**config.mk**
```make
export PLATFORM = asap7
export DESIGN_NAME = iir_biquad_seq
export DESIGN_NICKNAME = d
export VERILOG_FILES = /design/src/rtl/iir_pkg.sv /design/src/rtl/iir_round_sat.sv /design/src/rtl/iir_biquad_seq.sv
export SDC_FILE = /design/constraint.sdc
export NUM_CORES = 1
export LEC_CHECK = 0
export BUFFER_PORTS_ARGS = -buffer_cell BUFx2_ASAP7_75t_R
export CORE_ASPECT_RATIO = 0.9
export CORE_MARGIN = 0.5
export CORE_UTILIZATION = 35
export CORNER = BC
export DETAILED_ROUTE_END_ITERATION = 16
export GPL_ROUTABILITY_DRIVEN = 0
export PLACE_DENSITY = 0.64
export REMOVE_ABC_BUFFERS = 1
export SLEW_MARGIN = 40
export SYNTH_ARGS = -nofsm -noshare
export SYNTH_HDL_FRONTEND = slang
export SYNTH_HIERARCHICAL = 1
export SYNTH_MINIMUM_KEEP_SIZE = 0
export SYNTH_SLANG_ARGS = --single-unit
```
**constraint.sdc**
```tcl
# times in ps, capacitances in fF
create_clock -name clk_i -period 580 [get_ports clk_i]
set_clock_uncertainty 15 [all_clocks]
set_input_delay 87 -clock clk_i [delete_from_list [all_inputs] [get_ports clk_i]]
set_output_delay 87 -clock clk_i [all_outputs]
set_load 3 [all_outputs]
```
**src/rtl/iir_pkg.sv**
```systemverilog
`default_nettype none
// +----------------------------------------------------------------------+
// | iir_pkg : shared types and constants for the sequential biquad       |
// | rev 1.0                                                              |
// +----------------------------------------------------------------------+
package iir_pkg;

  typedef enum logic [1:0] {
    IDLE = 2'd0,
    MAC  = 2'd1,
    DONE = 2'd2
  } state_t;

  localparam int COEF_FRAC = 22;

  // Accumulator needs 3 guard bits above a full product for the five terms
  function automatic int acc_width(input int wd_in, input int co_wd);
    return wd_in + co_wd + 3;
  endfunction

  // Term order through the single multiplier
  localparam logic [2:0] SEL_B0 = 3'd0;
  localparam logic [2:0] SEL_B1 = 3'd1;
  localparam logic [2:0] SEL_B2 = 3'd2;
  localparam logic [2:0] SEL_A1 = 3'd3;
  localparam logic [2:0] SEL_A2 = 3'd4;

endpackage
`default_nettype wire

```
**src/rtl/iir_round_sat.sv**
```systemverilog
`default_nettype none
// +----------------------------------------------------------------------+
// | iir_round_sat : round-half-up, shift by FRAC, saturate to OUT_WD     |
// | rev 1.0                                                              |
// +----------------------------------------------------------------------+
module iir_round_sat #(
  parameter int IN_WD  = 51,
  parameter int OUT_WD = 24,
  parameter int FRAC   = 22
) (
  input  logic signed [IN_WD-1:0]  acc,
  output logic signed [OUT_WD-1:0] y,
  output logic                     ovf
);

  localparam int SH_WD = IN_WD - FRAC;
  localparam logic [IN_WD-1:0] HALF = {{(IN_WD-1){1'b0}}, 1'b1} << (FRAC - 1);
  localparam logic signed [SH_WD-1:0] MAXV = SH_WD'({1'b0, {(OUT_WD-1){1'b1}}});
  localparam logic signed [SH_WD-1:0] MINV = ~MAXV;

  logic signed [IN_WD-1:0] biased;
  logic signed [SH_WD-1:0] shifted;

  assign biased  = acc + signed'(HALF);
  assign shifted = SH_WD'(biased >>> FRAC);

  always_comb begin
    y   = shifted[OUT_WD-1:0];
    ovf = 1'b0;
    if (shifted > MAXV) begin
      y   = MAXV[OUT_WD-1:0];
      ovf = 1'b1;
    end else if (shifted < MINV) begin
      y   = MINV[OUT_WD-1:0];
      ovf = 1'b1;
    end
  end

endmodule
`default_nettype wire

```
**src/rtl/iir_biquad_seq.sv**
```systemverilog
`default_nettype none
// +----------------------------------------------------------------------+
// | iir_biquad_seq : Direct Form I biquad, one shared multiplier,        |
// | one sample per 7 clocks with valid/ready input handshake. rev 1.0    |
// +----------------------------------------------------------------------+
module iir_biquad_seq
  import iir_pkg::*;
#(
  parameter int               WD_IN  = 24,
  parameter int               WD_OUT = 24,
  parameter int               CO_WD  = 24,
  parameter logic [CO_WD-1:0] B0     = 24'h400000,
  parameter logic [CO_WD-1:0] B1     = 24'h000000,
  parameter logic [CO_WD-1:0] B2     = 24'h000000,
  parameter logic [CO_WD-1:0] A1     = 24'h000000,
  parameter logic [CO_WD-1:0] A2     = 24'h000000
) (
  input  logic              clk_i,
  input  logic              clr_i,
  input  logic              valid_i,
  input  logic [WD_IN-1:0]  data_i,
  output logic              ready_o,
  input  logic              flush_i,
  output logic [WD_OUT-1:0] data_o,
  output logic              valid_o,
  output logic              sat_o
);

  localparam int ACC_WD = acc_width(WD_IN, CO_WD);
  localparam int OP_WD  = (WD_IN > WD_OUT) ? WD_IN : WD_OUT;
  localparam int PR_WD  = OP_WD + CO_WD;

  state_t state, state_nx;
  logic [2:0] cnt;
  logic signed [WD_IN-1:0]  x0, x1, x2;
  logic signed [WD_OUT-1:0] y1, y2;
  logic signed [ACC_WD-1:0] acc;
  logic signed [CO_WD-1:0]  coef;
  logic signed [OP_WD-1:0]  op;
  logic signed [PR_WD-1:0]  prod;
  logic signed [ACC_WD-1:0] prod_ext;
  logic                     sub;
  logic signed [WD_OUT-1:0] y_new;
  logic                     ovf;
  logic                     accept, mac_en, out_en;

  // State register
  always_ff @(posedge clk_i or posedge clr_i) begin
    if (clr_i) state <= IDLE;
    else       state <= state_nx;
  end

  // Next-state logic
  always_comb begin
    state_nx = state;
    case (state)
      IDLE:    if (accept) state_nx = MAC;
      MAC:     if (cnt == SEL_A2) state_nx = DONE;
      DONE:    state_nx = IDLE;
      default: state_nx = IDLE;
    endcase
  end

  // Control outputs
  always_comb begin
    ready_o = (state == IDLE) && !clr_i;
    accept  = valid_i && ready_o;
    mac_en  = (state == MAC);
    out_en  = (state == DONE);
  end

  // Coefficient/operand select; feedback terms are subtracted rather than
  // negating the coefficient, so a1 = -2.0 needs no extra bit.
  always_comb begin
    coef = signed'(B0);
    op   = OP_WD'(x0);
    sub  = 1'b0;
    case (cnt)
      SEL_B0: begin coef = signed'(B0); op = OP_WD'(x0); end
      SEL_B1: begin coef = signed'(B1); op = OP_WD'(x1); end
      SEL_B2: begin coef = signed'(B2); op = OP_WD'(x2); end
      SEL_A1: begin coef = signed'(A1); op = OP_WD'(y1); sub = 1'b1; end
      SEL_A2: begin coef = signed'(A2); op = OP_WD'(y2); sub = 1'b1; end
      default: ;
    endcase
  end

  assign prod     = coef * op;
  assign prod_ext = ACC_WD'(prod);

  iir_round_sat #(
    .IN_WD  (ACC_WD),
    .OUT_WD (WD_OUT),
    .FRAC   (COEF_FRAC)
  ) u_round_sat (
    .acc (acc),
    .y   (y_new),
    .ovf (ovf)
  );

  always_ff @(posedge clk_i or posedge clr_i) begin
    if (clr_i) begin
      cnt     <= 3'd0;
      acc     <= '0;
      x0      <= '0;
      x1      <= '0;
      x2      <= '0;
      y1      <= '0;
      y2      <= '0;
      data_o  <= '0;
      valid_o <= 1'b0;
      sat_o   <= 1'b0;
    end else begin
      valid_o <= 1'b0;
      sat_o   <= 1'b0;
      if (ready_o && flush_i) begin
        x1 <= '0;
        x2 <= '0;
        y1 <= '0;
        y2 <= '0;
      end
      if (accept) begin
        x0  <= data_i;
        acc <= '0;
        cnt <= 3'd0;
      end
      if (mac_en) begin
        acc <= sub ? (acc - prod_ext) : (acc + prod_ext);
        cnt <= cnt + 3'd1;
      end
      if (out_en) begin
        data_o  <= y_new;
        valid_o <= 1'b1;
        sat_o   <= ovf;
        x2      <= x1;
        x1      <= x0;
        y2      <= y1;
        y1      <= y_new;
      end
    end
  end

endmodule
`default_nettype wire

```
==> metrics, run 1 <==
outcome finished, final reports clean; Critical Path AT 484 ps; post-CTS setup buffers 0; Mapped Cells 1001; worst hold path class flip-flop to flip-flop; mapped cell area 130 um^2; H-tree depth 3; port bufs 53; Layout area overhead 6.32%; PostCTS Resize Cnt 0; CP Class flip-flop to flip-flop; worst path required time 603 ps; number of vias per cell 7.99; DRT Pass-1 Iters 4; Max Cap Viol 0; commonest non-fill, non-tap cell in the layout AO21x1; share of cells above drive strength 1 35.8%; Root Buffer BUFx4; Final ANT Viol Nets 0; Die Width 21.3 um; hold buffers post-CTS 0; Period minus WS final 461 ps; Row Count 67; number of global-route vias before repair 8483; final setup vio count 0; initial drt markers 204; final hold vios 0; TritonCTS clock tree done; drt total wl 2800 um; total grt overflow 0; io pins 55; DP HPWL 2090 um; slew margin rel. 47.2%; Sink Count 85; M4 WL 264 um; Final Util 37.7%; core box area 366 um^2; Nets 1111; GRT Resource Usage Total 8.25%; M2 wire length 1230 um; setup_tns 0 ps; Initial Util 35.5%; Setup crit start kind flip-flop; Yosys Warn Count 33; antenna fix cells 0; CP max FO 14; CTS Buf Count 9; largest net degree at the start of global routing 57; drt drc 0; die area 411 um^2; fmax 2170 MHz; Crit. End Element flip-flop; clock tree buffer depth 2; pin slew with the least headroom to its limit 169 ps; Die Ht 19.3 um; fin. max-slew vios 0; most frequent cells in the layout 87 x AO21x1, 85 x DFFASRHQNx1, 85 x TIEHIx1; DR WL M3 1270 um; Avg WL per Cell 2.29 um; Clk Latency, worst-skew pair 51 ps; first-pass GRT wire length 4380 um; clock-pin slew on the worst setup and hold paths 23 ps; via count 9762; RSZ-0062 raised after global routing no; part of the cycle the worst path needs 79.4%; synthesized area per cell 0.130 um^2
[critical path: stages, from the launching register on]
cell,delay [ps]
DFFASRHQNx1,73
AND4x2,57
AND4x2,52
AOI21x1,32
OAI22x1,38
XNOR2x2,32
OR3x1,30
OR4x1,31
OA221x2,30
AO211x2,18
OA211x2,26
OAI21x1,6
[sequential cells by signal (all words and copies together), names as in the netlist]
| name | flops |
|---|---|
| state | 2 |
| acc | 30 |
| valid_o | 1 |
| x0 | 24 |
| sat_o | 1 |
| cnt | 3 |
| data_o | 24 |
[metrics by stage]
step           cell area, um^2  hold WS, ps  instances  setup WS, ps
6_report                   138         27.9       1222           119
5_1_grt                    138         28.2       1222           107
4_1_cts                    138         27.2       1222           121
3_5_place_dp               136         26.8       1206           127
3_3_place_gp               136         25.1       1206           129
2_1_floorplan              128         23.6       1015          67.9
[per-layer routing]
layer	GRT usage, %	vias up	part of all wire [%]
M7	0	-	0
M6	0	0	0.036
M5	1.23	2	1.2
M4	2.07	34	9.4
M3	15.3	486	45
M2	21.7	5521	44
M1	-	3719	-
[path summary, 6_finish.rpt]
path | depth (start not counted) | slack, ps | startpoint | end
min in group asynchronous | 2 | 37 | clr_i | acc[21]$_DFFE_PP0P_
worst max register to register | 11 | 119 | x0[0]$_DFFE_PP0P_ | acc[49]$_DFFE_PP0P_
worst min register to register | 1 | 28 | acc[50]$_DFFE_PP0P_ | acc[50]$_DFFE_PP0P_
worst max-delay path | 11 | 119 | x0[0]$_DFFE_PP0P_ | acc[49]$_DFFE_PP0P_
worst min-delay path | 1 | 28 | acc[50]$_DFFE_PP0P_ | acc[50]$_DFFE_PP0P_
max in group asynchronous | 3 | 406 | clr_i | acc[41]$_DFFE_PP0P_
[area by class of cell]
class / count / area, um^2
clock buffer: 11 / 1.39
clock inverter: 5 / 0.685
fill: 1808 / 228
inverter: 81 / 3.56
multi-input combinational: 764 / 88.5
sequential: 85 / 32.2
tap: 134 / 3.91
tie: 85 / 3.72
timing repair buffer: 57 / 4.21
Power of run 1 is left out: the tool's default activity adds up to more than one toggle a clock period on the data nets, which glitch-free logic cannot reach.
==> run 2: changes to the inputs <==
==> constraint.sdc (replaced) <==
# times in ps, capacitances in fF
create_clock -name clk_i -period 460 [get_ports clk_i]
set_clock_uncertainty 15 [all_clocks]
set_input_delay 69 -clock clk_i [delete_from_list [all_inputs] [get_ports clk_i]]
set_output_delay 69 -clock clk_i [all_outputs]
set_load 3 [all_outputs]
==> run 2 against run 1 <==
  * Setup slack lost 85 ps
  * Via count increased by 0.53%
  * Sequential share of layout area is 0.23 points lower
  * Highest routed layer is now M5
  * First-iteration DRC count rose by 28%
  * Final cell count up 1.2%
  * Fmax rose by 8.3%
  * Flip-flop and latch count is the same
==> metrics, run 2 (same netlist as run 1, synthesis figures left out) <==
critical-path cell list NAND2x1 -> XNOR2x2 -> BUFx3 -> AO21x1 -> AO22x1 -> OR3x1 -> AO22x1 -> AND4x1 -> AO21x1 -> OR5x1 -> AOI21x1 -> OR2x2; DP HPWL 2130 um; die area 411 um^2; Layout Cells excl Fill 1237; first-pass GRT wire length 4430 um; fmax 2350 MHz; worst hold path class input pin to flip-flop; Nets 1126; TritonCTS clock tree done; most frequent cells in the layout 87 x AO21x1, 85 x DFFASRHQNx1, 85 x TIEHIx1; final setup vio count 0; part of the cycle the worst path needs 92.5%; Die Ht 19.3 um; Setup crit start kind flip-flop; fin. max-slew vios 0; via count 9814; largest net degree at the start of global routing 61; Final WS setup 34.7 ps; Fill cells 1865; antenna fix cells 0; GRT Resource Usage Total 8.34%; Row Count 67; PostCTS Resize Cnt 0; number of global-route vias before repair 8609; max FFs per register 30; hold buffers post-CTS 0; Initial Util 35.5%; final hold vios 0; Hold WS 13.9 ps; pin slew with the least headroom to its limit 163 ps; Cells after DPL 1221; Layout area overhead 7.40%; drt total wl 2830 um; DR WL M3 1270 um; CP Class flip-flop to flip-flop; post-CTS setup buffers 0; slew margin rel. 49.2%; Avg WL per Cell 2.28 um; DRT Pass-1 Iters 4; M4 WL 263 um; io pins 55; Crit. End Element flip-flop; CP max FO 23; share of cells above drive strength 1 36.6%; pre-CTS WS 44.5 ps; H-tree depth 3; Sink Count 85; CTS Buf Count 9; Most flops, register acc; Root Buffer BUFx4; port bufs 53; number of vias per cell 7.93; outcome finished, final reports clean; total grt overflow 0; M2 wire length 1250 um; clock tree buffer depth 2; RSZ-0062 raised after global routing no; Slowest Stage Delay on Critical Path 62 ps; initial drt markers 262; Die Width 21.3 um; core box area 366 um^2; commonest non-fill, non-tap cell in the layout AO21x1; Period minus WS final 425 ps; Critical Path AT 449 ps; setup_tns 0 ps; Clk Latency, worst-skew pair 52 ps; Max Cap Viol 0; drt drc 0; Final ANT Viol Nets 0; Regs by FF count acc x30, data_o x24, x0 x24; worst path required time 483 ps; clock-pin slew on the worst setup and hold paths 22 ps; slowest CP cell DFFASRHQNx1; flop-to-flop setup slack 35 ps
==> run 2: critical path: cells and delay by family, from the launching register on <==
kind	cells	cell delay, ps
simple gates	5	127
compound gates	5	110
xor+xnor	1	52
buf+inv	1	33
flops	1	62
==> run 2: worst paths after layout <==
path,from,end,cells past startpoint
worst max register to register,cnt[0]$_DFFE_PP0P_,acc[45]$_DFFE_PP0P_,12
min in group asynchronous,clr_i,valid_o$_DFF_PP0_,2
worst min-delay path,data_i[5],x0[5]$_DFFE_PP0P_,3
worst max-delay path,cnt[0]$_DFFE_PP0P_,acc[45]$_DFFE_PP0P_,12
worst min register to register,acc[50]$_DFFE_PP0P_,acc[50]$_DFFE_PP0P_,1
max in group asynchronous,clr_i,x0[13]$_DFFE_PP0P_,3
==> run 2: metal layers <==
metal / track usage (%) / part of all wire, % / vias up
M7: 0 / 0 / -
M3: 15.3 / 45 / 476
M2: 22.2 / 44 / 5557
M1: - / - / 3749
M5: 1.39 / 1.3 / 0
M4: 1.87 / 9.3 / 32
M6: 0 / 0 / 0
==> run 2: final cells by class <==
cell class | instances | area, um^2 | area share, %
clock buffer | 13 | 1.57 | 1.13
tie | 85 | 3.72 | 2.66
tap | 134 | 3.91 | 2.80
inverter | 81 | 3.56 | 2.55
clock inverter | 3 | 0.525 | 0.376
sequential | 85 | 32.2 | 23.1
timing repair buffer | 72 | 5.58 | 4.00
multi-input combinational | 764 | 88.5 | 63.4
==> run 2: per-stage QoR <==
step | instance area [um^2] | utilization (%)
6_report | 140 | 38.1
5_1_grt | 140 | 38.1
4_1_cts | 140 | 38.1
3_5_place_dp | 138 | 37.5
3_3_place_gp | 137 | 37.5
2_1_floorplan | 128 | -
Power of run 2 is left out for the same reason.
==> run 3: changes to the inputs <==
--- a/config.mk
+++ b/config.mk
@@ -17,6 +17,4 @@
 export SLEW_MARGIN = 40
 export SYNTH_ARGS = -nofsm -noshare
 export SYNTH_HDL_FRONTEND = slang
-export SYNTH_HIERARCHICAL = 1
-export SYNTH_MINIMUM_KEEP_SIZE = 0
 export SYNTH_SLANG_ARGS = --single-unit
--- a/constraint.sdc
+++ b/constraint.sdc
@@ -3,4 +3,4 @@
 set_clock_uncertainty 15 [all_clocks]
 set_input_delay 69 -clock clk_i [delete_from_list [all_inputs] [get_ports clk_i]]
 set_output_delay 69 -clock clk_i [all_outputs]
-set_load 3 [all_outputs]
+set_load 5 [all_outputs]
==> run 3 against run 2 <==
  * Fmax decreased by 2.8%
  * Critical path depth grew 1
  * Clock-buffer cell count fell by 3
  * Sequential share of layout area grew 3.9 points
  * Worst hold slack better by 0.61 ps
  * Critical endpoint is now data_o[7]$_DFFE_PP0P_
==> metrics, run 3 <==
Crit. End Element flip-flop; Critical Path AT 460 ps; number of vias per cell 7.31; DR WL M3 929 um; fmax 2280 MHz; outcome finished, final reports clean; final setup vio count 0; most frequent cells in the layout 85 x DFFASRHQNx1, 85 x TIEHIx1, 75 x AO21x1; top-count cell post-synth DFFASRHQNx1; placed instance area 118 um^2; clock tree buffer depth 2; TritonCTS clock tree done; worst hold path class input pin to flip-flop; synth top area cells DFFASRHQNx1 30%, XNOR2x2 7.5%, OA21x2 6.2%; Layout Cells excl Fill 1076; Most flops, register acc; Die Width 19.6 um; share of cells above drive strength 1 38.3%; post-synth top area share 29.6%; CP max FO 23; Initial Util 35.6%; fin. max-slew vios 0; mapped cell area 109 um^2; pin slew with the least headroom to its limit 147 ps; drt drc 0; M4 WL 156 um; pre-CTS WS 23.4 ps; Max Cap Viol 0; Setup crit start kind flip-flop; H-tree depth 3; Sink Count 85; M2 wire length 978 um; worst path required time 483 ps; CP Class flip-flop to flip-flop; top post-synthesis cells by count 85 x DFFASRHQNx1, 75 x AO21x1, 66 x OA21x2; via count 7865; Die Ht 17.7 um; Cell variety after synth 39; PostCTS Resize Cnt 0; post-synthesis sequential area ratio 29.6%; Nets 977; slew margin rel. 54.1%; ys flop type DFFASRHQNx1; clock-pin slew on the worst setup and hold paths 23 ps; Final WS setup 22.3 ps; largest net degree at the start of global routing 58; Regs by FF count acc x30, data_o x24, x0 x24; Period minus WS final 438 ps; Yosys Warn Count 1; post-CTS setup buffers 0; Avg WL per Cell 1.96 um; hold buffers post-CTS 0; part of the cycle the worst path needs 95.2%; DP HPWL 1610 um; core box area 305 um^2; Cells after DPL 1060; register bit total from synthesis 85; port bufs 53; Row Count 61; total grt overflow 0; cell taking the most area after synthesis DFFASRHQNx1; GRT Resource Usage Total 7.40%; max FFs per register 30; io pins 55; DRT Pass-1 Iters 4; Clk Latency, worst-skew pair 51 ps; first-pass GRT wire length 3390 um; post-route cell area 119 um^2; final hold vios 0; Mapped Cells 834; Root Buffer BUFx4; die area 347 um^2; Final ANT Viol Nets 0; RSZ-0062 raised after global routing no; initial drt markers 258; drt total wl 2110 um; CTS Buf Count 9; Layout area overhead 9.90%; synthesized area per cell 0.130 um^2; antenna fix cells 0; number of global-route vias before repair 6814; Fill cells 1559; Async SR Flop Fraction 100%
## run 3: final timing paths
kind | startpoint | end | slack, ps | cells past startpoint
setup / recovery | acc[25]$_DFFE_PP0P_ | data_o[7]$_DFFE_PP0P_ | 22 | 13
hold reg to reg | x0[22]$_DFFE_PP0P_ | x0[22]$_DFFE_PP0P_ | 34 | 2
hold / removal | data_i[18] | x0[18]$_DFFE_PP0P_ | 15 | 2
min in group asynchronous | clr_i | acc[49]$_DFFE_PP0P_ | 19 | 2
max in group asynchronous | clr_i | data_o[19]$_DFFE_PP0P_ | 299 | 3
setup reg to reg | acc[25]$_DFFE_PP0P_ | data_o[7]$_DFFE_PP0P_ | 22 | 13
## run 3: logic make-up (layout without fill, tap and decap cells)
family                   Yosys count  in the layout  synth area share (%)
AND/OR/NAND/NOR                  272            272                  23.1
XOR/XNOR                          69             69                  10.2
adder cells (fa/ha/maj)           13             13                  1.57
flip-flops                        85             85                  29.6
AO/OA/AOI/OAI                    267            267                  28.5
buffers and inverters            127            163                  6.97
other                              1             85                0.0402
## run 3: layout make-up
class / count / area [um^2] / share of cell area, %
sequential: 85 / 32.2 / 27.0
tap: 122 / 3.56 / 2.98
clock inverter: 6 / 0.758 / 0.634
multi-input combinational: 621 / 68.9 / 57.6
inverter: 65 / 2.86 / 2.39
clock buffer: 10 / 1.09 / 0.915
timing repair buffer: 82 / 6.40 / 5.36
tie: 85 / 3.72 / 3.11
## run 3: critical path, stage by stage (launching register included)
cell         delay, ps
DFFASRHQNx1         48
OR5x1               38
OR4x1               30
OR5x1               42
OR3x1               26
OR4x1               31
OR4x1               37
OR3x1               27
OR2x2               19
AND2x2              16
OR3x1               20
AND2x2              17
NOR2x2              24
AO221x1             29
## run 3: layer usage
layer	global-route usage [%]	up-vias	part of all wire [%]
M7	0	-	0
M6	0	0	0
M5	1.96	0	1.9
M4	1.58	39	7.4
M3	12.9	356	44
M2	20.1	4375	46
M1	-	3095	-
## run 3: through the flow
stage / utilization [%] / hold slack (ps) / TNS [ps]
2_1_floorplan: - / 31.4 / -951
4_1_cts: 39.2 / 12.3 / 0
3_5_place_dp: 38.6 / 33.1 / 0
3_3_place_gp: 38.6 / 32.9 / 0
5_1_grt: 39.2 / 10.5 / 0
6_report: 39.2 / 14.5 / 0
Power of run 3 is left out for the same reason.
